### src/rtl/anton_neopixel_frame_sequencer.sv
// Frame sequencer: drives stream ctrl init/run through N frames or a loop, counts frames, watchdogs stream events.
// Latency: all outputs are registered and update one clk7mhz edge after the deciding input.
// Backpressure: none; a start while busy is dropped, and a stop takes effect only at the next frame boundary.
module anton_neopixel_frame_sequencer #(
    parameter int FRAME_BITS  = 8,
    parameter int INIT_CYCLES = 4,
    parameter int WATCHDOG    = 65535
) (
    input  logic                  clk7mhz,
    input  logic                  rstn,
    input  logic                  cmd_start,
    input  logic                  cmd_stop,
    input  logic                  cfg_loop,
    input  logic [FRAME_BITS-1:0] cfg_frames,
    input  logic                  stream_pixel_of,
    input  logic                  stream_sync_of,
    output logic                  ctrl_init,
    output logic                  ctrl_run,
    output logic                  busy,
    output logic [FRAME_BITS-1:0] frame_count,
    output logic                  irq_done,
    output logic                  err_timeout,
    output logic [2:0]            seq_state
);

    typedef enum logic [2:0] {
        S_IDLE       = 3'd0,
        S_INIT       = 3'd1,
        S_RUN        = 3'd2,
        S_RESET_WAIT = 3'd3,
        S_DONE       = 3'd4,
        S_ERROR      = 3'd5
    } state_t;

    localparam int INIT_W = (INIT_CYCLES > 1) ? $clog2(INIT_CYCLES) : 1;
    localparam int WD_W   = 17;

    state_t                state_q, state_d;
    logic [INIT_W-1:0]     init_cnt_q, init_cnt_d;
    logic [WD_W-1:0]       wd_cnt_q, wd_cnt_d;
    logic                  stop_pend_q, stop_pend_d;
    logic [FRAME_BITS-1:0] frame_d;
    logic                  err_d;
    logic [FRAME_BITS-1:0] frame_inc;
    logic [FRAME_BITS-1:0] frame_target;
    logic                  start_ok;
    logic                  wd_expired;

    assign frame_inc    = frame_count + FRAME_BITS'(1);
    assign frame_target = (cfg_frames == '0) ? FRAME_BITS'(1) : cfg_frames;
    assign start_ok     = cmd_start && !cmd_stop;
    assign wd_expired   = (wd_cnt_q == WD_W'(WATCHDOG - 1));
    assign seq_state    = state_q;

    always_comb begin
        state_d     = state_q;
        init_cnt_d  = init_cnt_q;
        wd_cnt_d    = wd_cnt_q;
        stop_pend_d = stop_pend_q;
        frame_d     = frame_count;
        err_d       = err_timeout;
        case (state_q)
            S_IDLE, S_ERROR: begin
                if (start_ok) begin
                    state_d     = S_INIT;
                    frame_d     = '0;
                    stop_pend_d = 1'b0;
                    init_cnt_d  = INIT_W'(INIT_CYCLES - 1);
                    err_d       = 1'b0;
                end
            end
            S_INIT: begin
                if (cmd_stop) stop_pend_d = 1'b1;
                if (init_cnt_q == '0) begin
                    state_d  = S_RUN;
                    wd_cnt_d = '0;
                end else begin
                    init_cnt_d = init_cnt_q - INIT_W'(1);
                end
            end
            S_RUN: begin
                if (cmd_stop) stop_pend_d = 1'b1;
                // The awaited event beats a coincident timeout.
                if (stream_pixel_of) begin
                    state_d  = S_RESET_WAIT;
                    wd_cnt_d = '0;
                end else if (wd_expired) begin
                    state_d = S_ERROR;
                    err_d   = 1'b1;
                end else begin
                    wd_cnt_d = wd_cnt_q + WD_W'(1);
                end
            end
            S_RESET_WAIT: begin
                if (cmd_stop) stop_pend_d = 1'b1;
                if (stream_sync_of) begin
                    frame_d = frame_inc;
                    if (stop_pend_q || cmd_stop || (!cfg_loop && frame_inc >= frame_target)) begin
                        state_d = S_DONE;
                    end else begin
                        state_d  = S_RUN;
                        wd_cnt_d = '0;
                    end
                end else if (wd_expired) begin
                    state_d = S_ERROR;
                    err_d   = 1'b1;
                end else begin
                    wd_cnt_d = wd_cnt_q + WD_W'(1);
                end
            end
            S_DONE:  state_d = S_IDLE;
            default: state_d = S_IDLE;
        endcase
    end

    always_ff @(posedge clk7mhz or negedge rstn) begin
        if (!rstn) begin
            state_q     <= S_IDLE;
            init_cnt_q  <= '0;
            wd_cnt_q    <= '0;
            stop_pend_q <= 1'b0;
            frame_count <= '0;
            err_timeout <= 1'b0;
            ctrl_init   <= 1'b0;
            ctrl_run    <= 1'b0;
            busy        <= 1'b0;
            irq_done    <= 1'b0;
        end else begin
            state_q     <= state_d;
            init_cnt_q  <= init_cnt_d;
            wd_cnt_q    <= wd_cnt_d;
            stop_pend_q <= stop_pend_d;
            frame_count <= frame_d;
            err_timeout <= err_d;
            // Decoded from next state so these flops line up with state_q.
            ctrl_init   <= (state_d == S_INIT);
            ctrl_run    <= (state_d == S_RUN) || (state_d == S_RESET_WAIT);
            busy        <= (state_d != S_IDLE) && (state_d != S_ERROR);
            irq_done    <= (state_d == S_DONE);
        end
    end

endmodule

### config.mk
export PLATFORM = asap7
export DESIGN_NAME = anton_neopixel_frame_sequencer
export DESIGN_NICKNAME = d
export VERILOG_FILES = /design/src/rtl/anton_neopixel_frame_sequencer.sv
export SDC_FILE = /design/constraint.sdc
export NUM_CORES = 1
export LEC_CHECK = 0
export BUFFER_PORTS_ARGS = -buffer_cell BUFx2_ASAP7_75t_R
export CORE_MARGIN = 0.75
export CORE_UTILIZATION = 35
export CORNER = BC
export DETAILED_ROUTE_END_ITERATION = 8
export PLACE_DENSITY_LB_ADDON = 0.08
export SLEW_MARGIN = 15
export SYNTH_ARGS = -nofsm -noshare
export SYNTH_HDL_FRONTEND = slang
export SYNTH_SLANG_ARGS = --single-unit
### constraint.sdc
# times in ps, capacitances in fF
create_clock -name clk7mhz -period 295 [get_ports clk7mhz]
set_clock_uncertainty 20 [all_clocks]
set_input_delay 29.5 -clock clk7mhz [delete_from_list [all_inputs] [get_ports clk7mhz]]
set_output_delay 29.5 -clock clk7mhz [all_outputs]
set_load 2 [all_outputs]
Yosys cells after proc, flatten, opt, wreduce, memory -nomap -nowiden:

Cells that the tools add are included.

* word-level logic and storage cells: 83
* output and inout port bits: 16
* bits in registers: 36
* input port bits: 15

* order comparisons: 1
* add/subtract/negate cells: 3
* mux-type cells: 27
* equality and inequality tests: 18
* reduce and logical (&&, ||, !) cells: 24

Operators by type and width (count)
* 17-bit two-way mux: 5
* 17-bit one-hot mux with 3 select lines: 1
* 8-bit two-way mux: 3
* 3-bit two-way mux: 6
* 17-bit by 1-bit adder with 17-bit output (second input constant): 1
* 17-bit by 16-bit == test with 1-bit output (second input constant): 1
* 8-bit one-hot mux with 2 select lines: 1
* 3-bit by 2-bit == test with 1-bit output (second input constant): 4
* 2-bit inequality test (second input constant): 6
* 3-bit one-hot mux with 4 select lines: 1
* 3-bit AND reduction: 4
* 3-bit nonzero test: 3
* 8-bit by 1-bit adder with 8-bit output (second input constant): 1
* 8-bit greater-or-equal comparator: 1
* 8-bit zero test: 1
* 3-bit by 1-bit == test with 1-bit output (second input constant): 2
* 3-bit == test (second input constant): 2
* 3-bit inequality test (second input constant): 2
* 2-bit nonzero test: 3
* 1-bit two-way mux: 5
* 2-bit two-way mux: 2
* 2-bit one-hot mux with 2 select lines: 1
* 4-bit AND reduction: 1
* 1-bit logical AND: 3
* 10 further kinds: 13

Longest topological paths before layout:

Gate-level depths: netlist of run 1.

* word-level depth: 10
* mapped depth: 9
* mapped depth without buffers: 7

Worst setup path before layout of run 1:

OpenSTA, ideal clock, no wires.

* path kind: reg2reg
* start: register frame_count[3]
* end: register wd_cnt_q[12]
* stages on the path, launching flop included: 10
* data arrival time: 238.9 ps
* data required time: 260.1 ps
* path slack: 21.2 ps
* setup time: 14.9 ps
* path buffers: 2
* period minus slack after synthesis: 273.8 ps
* cells stage by stage: DFFASRHQNx1 -> BUFx6f -> OR5x1 -> BUFx6f -> OR3x1 -> AOI221x1 -> AO31x2 -> AO31x2 -> AO21x2 -> AO221x1

* cells in the longest elaborated chain, start to end: 6

RTL lines
* start, declared: line 20 `output logic [FRAME_BITS-1:0] frame_count,`
* start signal, assigned: line 133 `frame_count <= frame_d;`
* 8-bit by 1-bit adder with 8-bit output: line 49 `assign frame_inc = frame_count + FRAME_BITS'(1);`
* 8-bit greater-or-equal comparator: line 98 `if (stop_pend_q || cmd_stop || (!cfg_loop && frame_inc >= frame_target)) begin`
* 1-bit logical AND: line 98
* 1-bit logical OR: line 98
* 3-bit inequality test (no source line)
* 3-bit AND reduction (no source line)
* end signal, assigned: line 131 `wd_cnt_q <= wd_cnt_d;`
* end, declared: line 40 `logic [WD_W-1:0] wd_cnt_q, wd_cnt_d;`

No other way between the ends.
A chain may end at the register's enable or synchronous reset.

Worst setup path after layout of run 1:

Same ends and word-level chain as after synthesis.

==> run metrics, run 1 <==
crit path kind reg -> reg; RD Place Congestion 0.541; Final ANT Viol Nets 0; clock tree buffer depth 2; area of the multi-input gates 19.8 um2; Starting Density 0.357; TritonRoute pass-1 iters 4; Worst EP required 302 ps; max-slew violations 0; M2 WL 326 um; die area 136 um2; # DRC 0; crit path time final 285 ps; slowest stage cell on the critical path OR5x2; M4 routed WL 34 um; initial drt markers 30; area of the core 101 um2; wire per inst 1.76 um; Unique masters post-synth 34; Worst-Margin Slew 117 ps; Overall Global Routing Usage 0.0694; clock root buffer BUFx2; VDD IR max 6.81 mV; most frequent cells in the layout BUFx2, INVx1, DFFASRHQNx1, TIEHIx1, AO21x1; placed cells 414; Fin. Hold Viols 0; clk sink count 35; fillers 561; RSZ-0062 raised after global routing no; fraction of layout cells with a size suffix above 1 0.303; Hold Path Class in -> reg; CTS Buf Count 5; Vias 2,781; PwrDens 18,800 nW/um2; latest clock arrival within the worst-skew pair 39 ps; I/O pin count 31; combined area of all synthesized cells 36.2 um2; setup tns final 0 ps; CP arrival 292 ps; relative slew slack 0.635; drt via density 6.51; Storage cell area 13.3 um2; number of synthesized register bits 35; register area share after synthesis 0.366; post-DP HPWL 556 um; CTS tree done; largest net degree at the start of global routing 34; number of global-route vias before repair 2,563; Yosys top cell area share 0.366; flop2flop setup slack 10 ps; Avg Cell Area, Syn 0.130 um2; cells after synthesis 279; Critical Path End wd_cnt_q[12]; Clock Pin Slew Worst Setup and Hold Paths 27 ps; Layout Utilization 0.424; synth warn 1; ant diodes 0; Final setup viols 0; CP peak stage delay 55 ps; CP max FO 10; CP endpoint kind flop; MaxCap Viol Count 0; most common cell after layout, fill and taps aside BUFx2; M3 wire length 374 um; max frequency 3500 MHz; Die X 11.7 um; area grow syn2layout 18.7%; Crit path top cell by count AO31x2; CP Cell Sequence OR5x2 -> OR3x1 -> AOI221x1 -> AO31x2 -> AO31x2 -> AO21x2 -> AO221x1; CP startpoint frame_count[3]; gr ovfl total 0; Pleak 21.8 nW; number of port buffers 30; FF-to-FF Start frame_count[3]; final wirelength 750 um; global-route wire length before repair 1.23 mm; startpoint types flop; top sig layer M5; Final Cycle Share 0.967; run status finished clean; R2R depth 7; CTS H-tree lvls 2; die height 11.7 um; num rows 37; Area contributors post-synth DFFASRHQNx1, AO21x1, OA21x2; largest area contributor in the netlist DFFASRHQNx1; Final nets 367; Reg-to-Reg End wd_cnt_q[12]; Non-Filler Instances 427
through the flow:
stage	worst slack, ps	area [um2]	hold slack, ps	power [mW]
after floorplan	21.2	37.7	-7.40	0.608
after global placement	9.81	41.8	19.0	0.686
after detailed placement	6.40	41.8	18.9	0.685
after CTS	1.29	42.9	2.75	0.814
after global routing	0.733	43.0	3.98	0.846
final	9.64	43.0	2.99	0.809
per-layer routing:
metal | track usage | vias up
M5 | 0.0160 | 0
M7 | 0 | -
M4 | 0.0145 | 20
M2 | 0.168 | 1585
M3 | 0.139 | 78
M6 | 0 | 0
M1 | - | 1098
state kept, by name (all words and copies together), names as in the netlist:
name         flops
ctrl_init        1
irq_done         1
seq_state        2
err_timeout      1
wd_cnt_q        17
init_cnt_q       2
frame_count      8
ctrl_run         1
busy             1
stop_pend_q      1
worst max-delay path, delay by kind of cell, from the launching register on:
kind | cells | cell delay (ps)
and+or+nand+nor | 2 | 83
DFF | 1 | 52
AOI/OAI and AO/OA | 5 | 113
repair_timing:
item	CTS	global route
setup endpoints to repair	0	10
gates resized for setup	0	1
setup buffers	0	1
hold buffers	4	0
endpoints found under the hold margin	36	0
synthesized netlist by cell type:
| cell | n |
|---|---|
| AOI21x1 | 6 |
| OR5x1 | 6 |
| OA211x2 | 3 |
| NOR2x1 | 10 |
| OR3x2 | 1 |
| AOI221x1 | 1 |
| BUFx6f | 3 |
| AOI22x1 | 3 |
| XNOR2x2 | 1 |
| DFFASRHQNx1 | 35 |
| AO32x1 | 4 |
| AO21x2 | 1 |
| OA21x2 | 17 |
| NAND2x1 | 10 |
| TIEHIx1 | 1 |
| BUFx4f | 1 |
| AO31x2 | 2 |
| AND3x1 | 17 |
| NAND3x1 | 2 |
| OAI21x1 | 13 |
| AO221x1 | 8 |
| NOR3x1 | 2 |
| AND2x2 | 11 |
| AO222x2 | 1 |
| OAI22x1 | 2 |
| AND4x1 | 4 |
| OR2x2 | 8 |
| OR4x1 | 6 |
| INVx1 | 37 |
| XOR2x2 | 4 |
| AO21x1 | 34 |
| BUFx2 | 12 |
| OR3x1 | 12 |
| BUFx3 | 1 |
worst min-delay path by stage:
stage	from	end	depth (start not counted)
final	cfg_loop	seq_state[2]	5
after global routing	cfg_loop	seq_state[2]	5
after CTS	cfg_loop	seq_state[2]	5
after detailed placement	err_timeout	err_timeout	1
after global placement	err_timeout	err_timeout	1
after floorplan	rstn	busy	0
report_power, final:
group	leakage [nW]	internal (mW)	switching, mW
Sequential	3.67	0.178	0.0458
Combinational	17.5	0.212	0.245
Clock	0.647	0.0629	0.0655
Total	21.8	0.453	0.356
layout make-up:
| class | count | area share |
|---|---|---|
| Multi-Input combinational cell | 189 | 0.461 |
| Sequential cell | 35 | 0.308 |
| Timing Repair Buffer | 49 | 0.0881 |
| Tap cell | 74 | 0.0502 |
| Inverter | 37 | 0.0376 |
| Tie cell | 35 | 0.0356 |
| Clock buffer | 7 | 0.0180 |
| Clock inverter | 1 | 0.00169 |
cell families after synthesis:
group	count (synthesis)	share of synthesized area
AO/OA/AOI/OAI	95	0.292
AND/OR/NAND/NOR	89	0.232
buffers and inverters	54	0.0865
flip-flops	35	0.366
XOR/XNOR	5	0.0221
other	1	0.00121
Note: power is estimated with default switching activity, not from simulation.
==> inputs of run 2 (changes only) <==
--- a/config.mk
+++ b/config.mk
@@ -5,6 +5,7 @@
 export SDC_FILE = /design/constraint.sdc
 export NUM_CORES = 1
 export LEC_CHECK = 0
+export ABC_AREA = 1
 export BUFFER_PORTS_ARGS = -buffer_cell BUFx2_ASAP7_75t_R
 export CORE_MARGIN = 0.75
 export CORE_UTILIZATION = 35
==> run metrics, run 2 <==
MaxCap Viol Count 0; flop2flop setup slack 17 ps; fraction of layout cells with a size suffix above 1 0.244; PwrDens 16,900 nW/um2; FF-to-FF Start frame_count[3]; Clock Pin Slew Worst Setup and Hold Paths 23 ps; die height 11.8 um; wire per inst 1.45 um; I/O pin count 31; combined area of all synthesized cells 36.8 um2; num rows 37; CP arrival 283 ps; clk sink count 35; latest clock arrival within the worst-skew pair 38 ps; Most flops, register wd_cnt_q; max-slew violations 0; Final nets 384; crit path time final 278 ps; synth warn 1; slowest stage cell on the critical path DFFASRHQNx1; initial drt markers 29; Worst EP required 299 ps; CP peak stage delay 70 ps; relative slew slack 0.619; Worst path top cell family by delay flip-flops; power share of the sequential group 0.270; drt via density 5.63; area of the core 102 um2; CP endpoint kind flop; biggest regs wd_cnt_q: 17 flops, frame_count: 8 flops; RSZ-0062 raised after global routing no; combinational share of power 0.570; Avg Cell Area, Syn 0.128 um2; Starting Density 0.361; Vias 2,496; gr ovfl total 0; final wirelength 642 um; Post-synth ARST share 1.00; largest area contributor in the netlist DFFASRHQNx1; RD Place Congestion 0.538; Yosys top cell area share 0.360; CTS resizes 0; global-route wire length before repair 1.09 mm; crit path kind reg -> reg; Fin. Hold Viols 0; most common cell after layout, fill and taps aside INVx1; register area share after synthesis 0.360; post-DP HPWL 523 um; ant diodes 0; number of port buffers 30; Pint 406 uW; Buf+Inv Stages, Crit Path 3; CP Cell Sequence CKINVDCx12 -> NAND3x2 -> NOR2x2 -> NAND2x2 -> NOR2x2 -> OAI21x1 -> INVx1 -> AOI21x1 -> AOI21x1 -> OAI21x1 -> AOI21x1 -> BUFx3 -> OAI21x1; Overall Global Routing Usage 0.0605; Die X 11.8 um; setup ws final 16.8 ps; CTS tree done; max reg flops 17; number of synthesized register bits 35; most frequent cells in the layout INVx1, BUFx2, OAI21x1; R2R depth 13; largest net degree at the start of global routing 36; setup tns final 0 ps; clock tree buffer depth 2; Post-synth top cells INVx1, OAI21x1, DFFASRHQNx1; VDD IR max 5.85 mV; Worst-Margin Slew 122 ps; CP Depth 13; Critical Path End wd_cnt_q[16]; die area 138 um2; Unique masters post-synth 30; max frequency 3590 MHz; Hold Path Class in -> reg; fillers 565; CTS Buf Count 5; hold_ws 1.64 ps; # DRC 0; Final Cycle Share 0.943; Area contributors post-synth DFFASRHQNx1, OAI21x1, NOR2x1; Pleak 21.7 nW; Final ANT Viol Nets 0; Reg-to-Reg End wd_cnt_q[16]; clock root buffer BUFx2; pre-CTS setup slack 14.3 ps; NetSw 342 uW; run status finished clean; most frequent cell after synthesis INVx1; CP startpoint frame_count[3]; area grow syn2layout 20.2%; startpoint types flop; switching share of total power 0.457; Final setup viols 0; clock power share 0.159; number of global-route vias before repair 2,364; CP max FO 11; CTS H-tree lvls 2; TritonRoute pass-1 iters 3; cells after synthesis 288; Post-synth top flop DFFASRHQNx1
[run 2: changes by cell type after synthesis, sizes merged, moves of 6 or more]
| cell | change |
|---|---|
| OA21 | -12 |
| OR3 | -11 |
| NAND2 | +17 |
| INV | +20 |
| AO21 | -23 |
| OR5 | -6 |
| OR4 | -6 |
| BUF | -11 |
| NOR2 | +27 |
| OR2 | -6 |
| AND3 | -7 |
| OAI21 | +25 |
| AO221 | -8 |
[run 2: worst min-delay path by stage]
stage | startpoint | endpoint | slack (ps) | depth (start not counted)
after floorplan | rstn | busy | -7 | 0
after global placement | wd_cnt_q[10] | wd_cnt_q[10] | 18 | 1
after detailed placement | wd_cnt_q[15] | wd_cnt_q[15] | 18 | 1
after CTS | rstn | frame_count[2] | 0.3 | 2
after global routing | cfg_loop | ctrl_run | 2 | 4
final | cfg_loop | ctrl_run | 2 | 4
[run 2: cells by family (layout without fill, tap and decap cells)]
| family | after synthesis | count (layout) | synth area share |
|---|---|---|---|
| simple gates | 105 | 105 | 0.282 |
| fa+ha+maj | 1 | 1 | 0.00356 |
| xor+xnor | 8 | 8 | 0.0352 |
| compound gates | 74 | 74 | 0.225 |
| flops | 35 | 35 | 0.360 |
| buf+inv | 64 | 111 | 0.0930 |
| other cells | 1 | 35 | 0.00119 |
[run 2: what timing repair did]
action / CTS / global route
setup buffers: 0 / 2
hold buffers: 4 / 1
endpoints found under the hold margin: 37 / 2
setup endpoints to repair: 0 / 9
[run 2: power by group through the flow]
stage	registers (mW)	logic, mW	clock network, mW
2_1_floorplan	0.207	0.340	0
3_3_place_gp	0.208	0.422	0
3_5_place_dp	0.208	0.421	0
4_1_cts	0.204	0.423	0.122
5_1_grt	0.205	0.452	0.127
6_report	0.202	0.427	0.119
[run 2: routing by layer]
metal / routed length [um] / global-route usage
M3: 304 / 0.116
M2: 288 / 0.150
M6: 0 / 0
M7: 0 / 0
M4: 38 / 0.0170
M5: 12 / 0.0124
[run 2: stage by stage]
step                      instances  cell area, um2   util  power, mW
after CTS                       440            44.0  0.432      0.749
after floorplan                 322            38.3      -      0.547
after detailed placement        429            42.9  0.421      0.629
after global placement          429            42.9  0.421      0.630
final                           443            44.3  0.434      0.748
after global routing            443            44.3  0.434      0.784
[run 2: tightest hold or removal path, cell delays in order]
cell	delay [ps]
BUFx2	12
OAI21x1	10
BUFx3	14
OAI21x1	7
[run 2: final cells by class]
type	instances	area, um2	share of cell area
inverters	58	2.92	0.0659
tie cells	35	1.53	0.0346
well taps	74	2.16	0.0488
clock buffers	7	0.773	0.0175
flip-flops and latches	35	13.3	0.300
multi-input cells	188	20.1	0.454
repair buffers	46	3.51	0.0794
==> inputs of run 3 (changes only) <==
--- a/config.mk
+++ b/config.mk
@@ -8,7 +8,7 @@
 export ABC_AREA = 1
 export BUFFER_PORTS_ARGS = -buffer_cell BUFx2_ASAP7_75t_R
 export CORE_MARGIN = 0.75
-export CORE_UTILIZATION = 35
+export CORE_UTILIZATION = 31
 export CORNER = BC
 export DETAILED_ROUTE_END_ITERATION = 8
 export PLACE_DENSITY_LB_ADDON = 0.08
==> run metrics, run 3 (synthesized netlist as in run 2, its figures left out) <==
CP max FO 7; CP endpoint kind flop; Clock Pin Slew Worst Setup and Hold Paths 16 ps; clock root buffer BUFx4; run status finished with violations; M2 WL 289 um; crit path time final 281 ps; latest clock arrival within the worst-skew pair 41 ps; VDD IR max 6.58 mV; M4 routed WL 27 um; most frequent cells in the layout INVx1, OAI21x1, BUFx2; relative slew slack 0.628; Hold Path Class in -> async; placed cells 436; Fin. Hold Viols 3; Most flops, register wd_cnt_q; clk sink count 35; Worst EP required 303 ps; TritonRoute pass-1 iters 2; R2R depth 12; clock tree buffer depth 2; num rows 40; area grow syn2layout 21.5%; max frequency 3560 MHz; setup tns final 0 ps; post-DP HPWL 543 um; CTS Buf Count 5; wire per inst 1.49 um; failing checks hold timing; CTS H-tree lvls 2; ant diodes 0; biggest regs wd_cnt_q: 17 flops, frame_count: 8 flops; initial drt markers 25; largest net degree at the start of global routing 36; Non-Filler Instances 451; most common cell after layout, fill and taps aside INVx1; top sig layer M5; max reg flops 17; fillers 620; area of the core 117 um2; startpoint types flop; PwrDens 17,600 nW/um2; Starting Density 0.314; RSZ-0062 raised after global routing no; I/O pin count 31; RD Place Congestion 0.514; # DRC 0; max-slew violations 0; Die X 12.4 um; CTS resizes 0; Worst-Margin Slew 119 ps; Final ANT Viol Nets 0; Final nets 385; Final setup viols 0; hold_ws -2.00 ps; MaxCap Viol Count 0; Final Cycle Share 0.953; final wirelength 672 um; number of global-route vias before repair 2,505; M3 wire length 339 um; CP arrival 289 ps; CTS tree done; global-route wire length before repair 1.16 mm; gr ovfl total 0; Pleak 22.1 nW; fraction of layout cells with a size suffix above 1 0.248; die height 12.4 um; crit path kind reg -> reg; number of port buffers 30; Vias 2,541; drt via density 5.63; die area 154 um2; Overall Global Routing Usage 0.0592
==> run 3: cell count changes in the layout (fill, tap and decap cells not counted) <==
cell,delta
BUFx6f,+2
BUFx8,-1
BUFx2,-3
BUFx4,+5
BUFx3,-1
==> run 3: path summary, 6_finish.rpt <==
kind / start / endpoint / slack, ps
max in group asynchronous: rstn / wd_cnt_q[7] / 233
min in group clk7mhz: cfg_loop / irq_done / 4
worst max-delay path: frame_count[0] / wd_cnt_q[2] / 14
worst min register to register: wd_cnt_q[10] / wd_cnt_q[10] / 18
worst max register to register: frame_count[0] / wd_cnt_q[2] / 14
worst min-delay path: rstn / ctrl_init / -2
==> run 3: cell type report <==
| type | instances | area [um2] | share of cell area |
|---|---|---|---|
| multi-input cells | 188 | 20.1 | 0.449 |
| flip-flops and latches | 35 | 13.3 | 0.297 |
| repair buffers | 47 | 3.72 | 0.0831 |
| inverters | 58 | 2.92 | 0.0652 |
| well taps | 80 | 2.33 | 0.0521 |
| tie cells | 35 | 1.53 | 0.0342 |
| clock buffers | 8 | 0.889 | 0.0199 |
==> run 3: where the power goes <==
| group | total [mW] | internal (mW) | switching, mW |
|---|---|---|---|
| clock network | 0.133 | 0.0719 | 0.0607 |
| logic | 0.455 | 0.195 | 0.260 |
| registers | 0.201 | 0.172 | 0.0293 |
==> run 3: critical path, stage by stage (launching register included) <==
cell and delay (ps):
DFFASRHQNx1 51, BUFx3 20, NOR3x1 20, NAND3x1 32, OAI21x1 14, NAND2x1 15
XNOR2x1 11, NOR2x1 10, AOI21x1 9, OAI21x1 12, AOI21x1 16, BUFx6f 23
OAI21x1 9
==> run 3: per-layer routing <==
| metal | vias to the layer above | global-route usage |
|---|---|---|
| M4 | 20 | 0.0166 |
| M5 | 0 | 0.0166 |
| M6 | 0 | 0 |
| M2 | 1420 | 0.137 |
| M1 | 1046 | - |
| M3 | 55 | 0.119 |
| M7 | - | 0 |
==> run 3: timing repair <==
action                     in CTS  in global routing
setup endpoints to repair       0                 14
hold buffers                    5                  0
hold endpoints to repair       37                  0
setup buffers                   0                  2
==> run 3: stage by stage <==
step | cell area, um2 | worst slack, ps | utilization | hold WS [ps] | total power, mW
after floorplan | 38.3 | 1.56 | - | -7.40 | 0.547
after global placement | 43.3 | 14.1 | 0.370 | 18.2 | 0.643
after detailed placement | 43.3 | 14.3 | 0.370 | 18.1 | 0.643
after CTS | 44.6 | 10.2 | 0.380 | 0.0626 | 0.783
after global routing | 44.7 | 2.57 | 0.382 | 1.40 | 0.827
final | 44.7 | 13.9 | 0.382 | -2.00 | 0.789
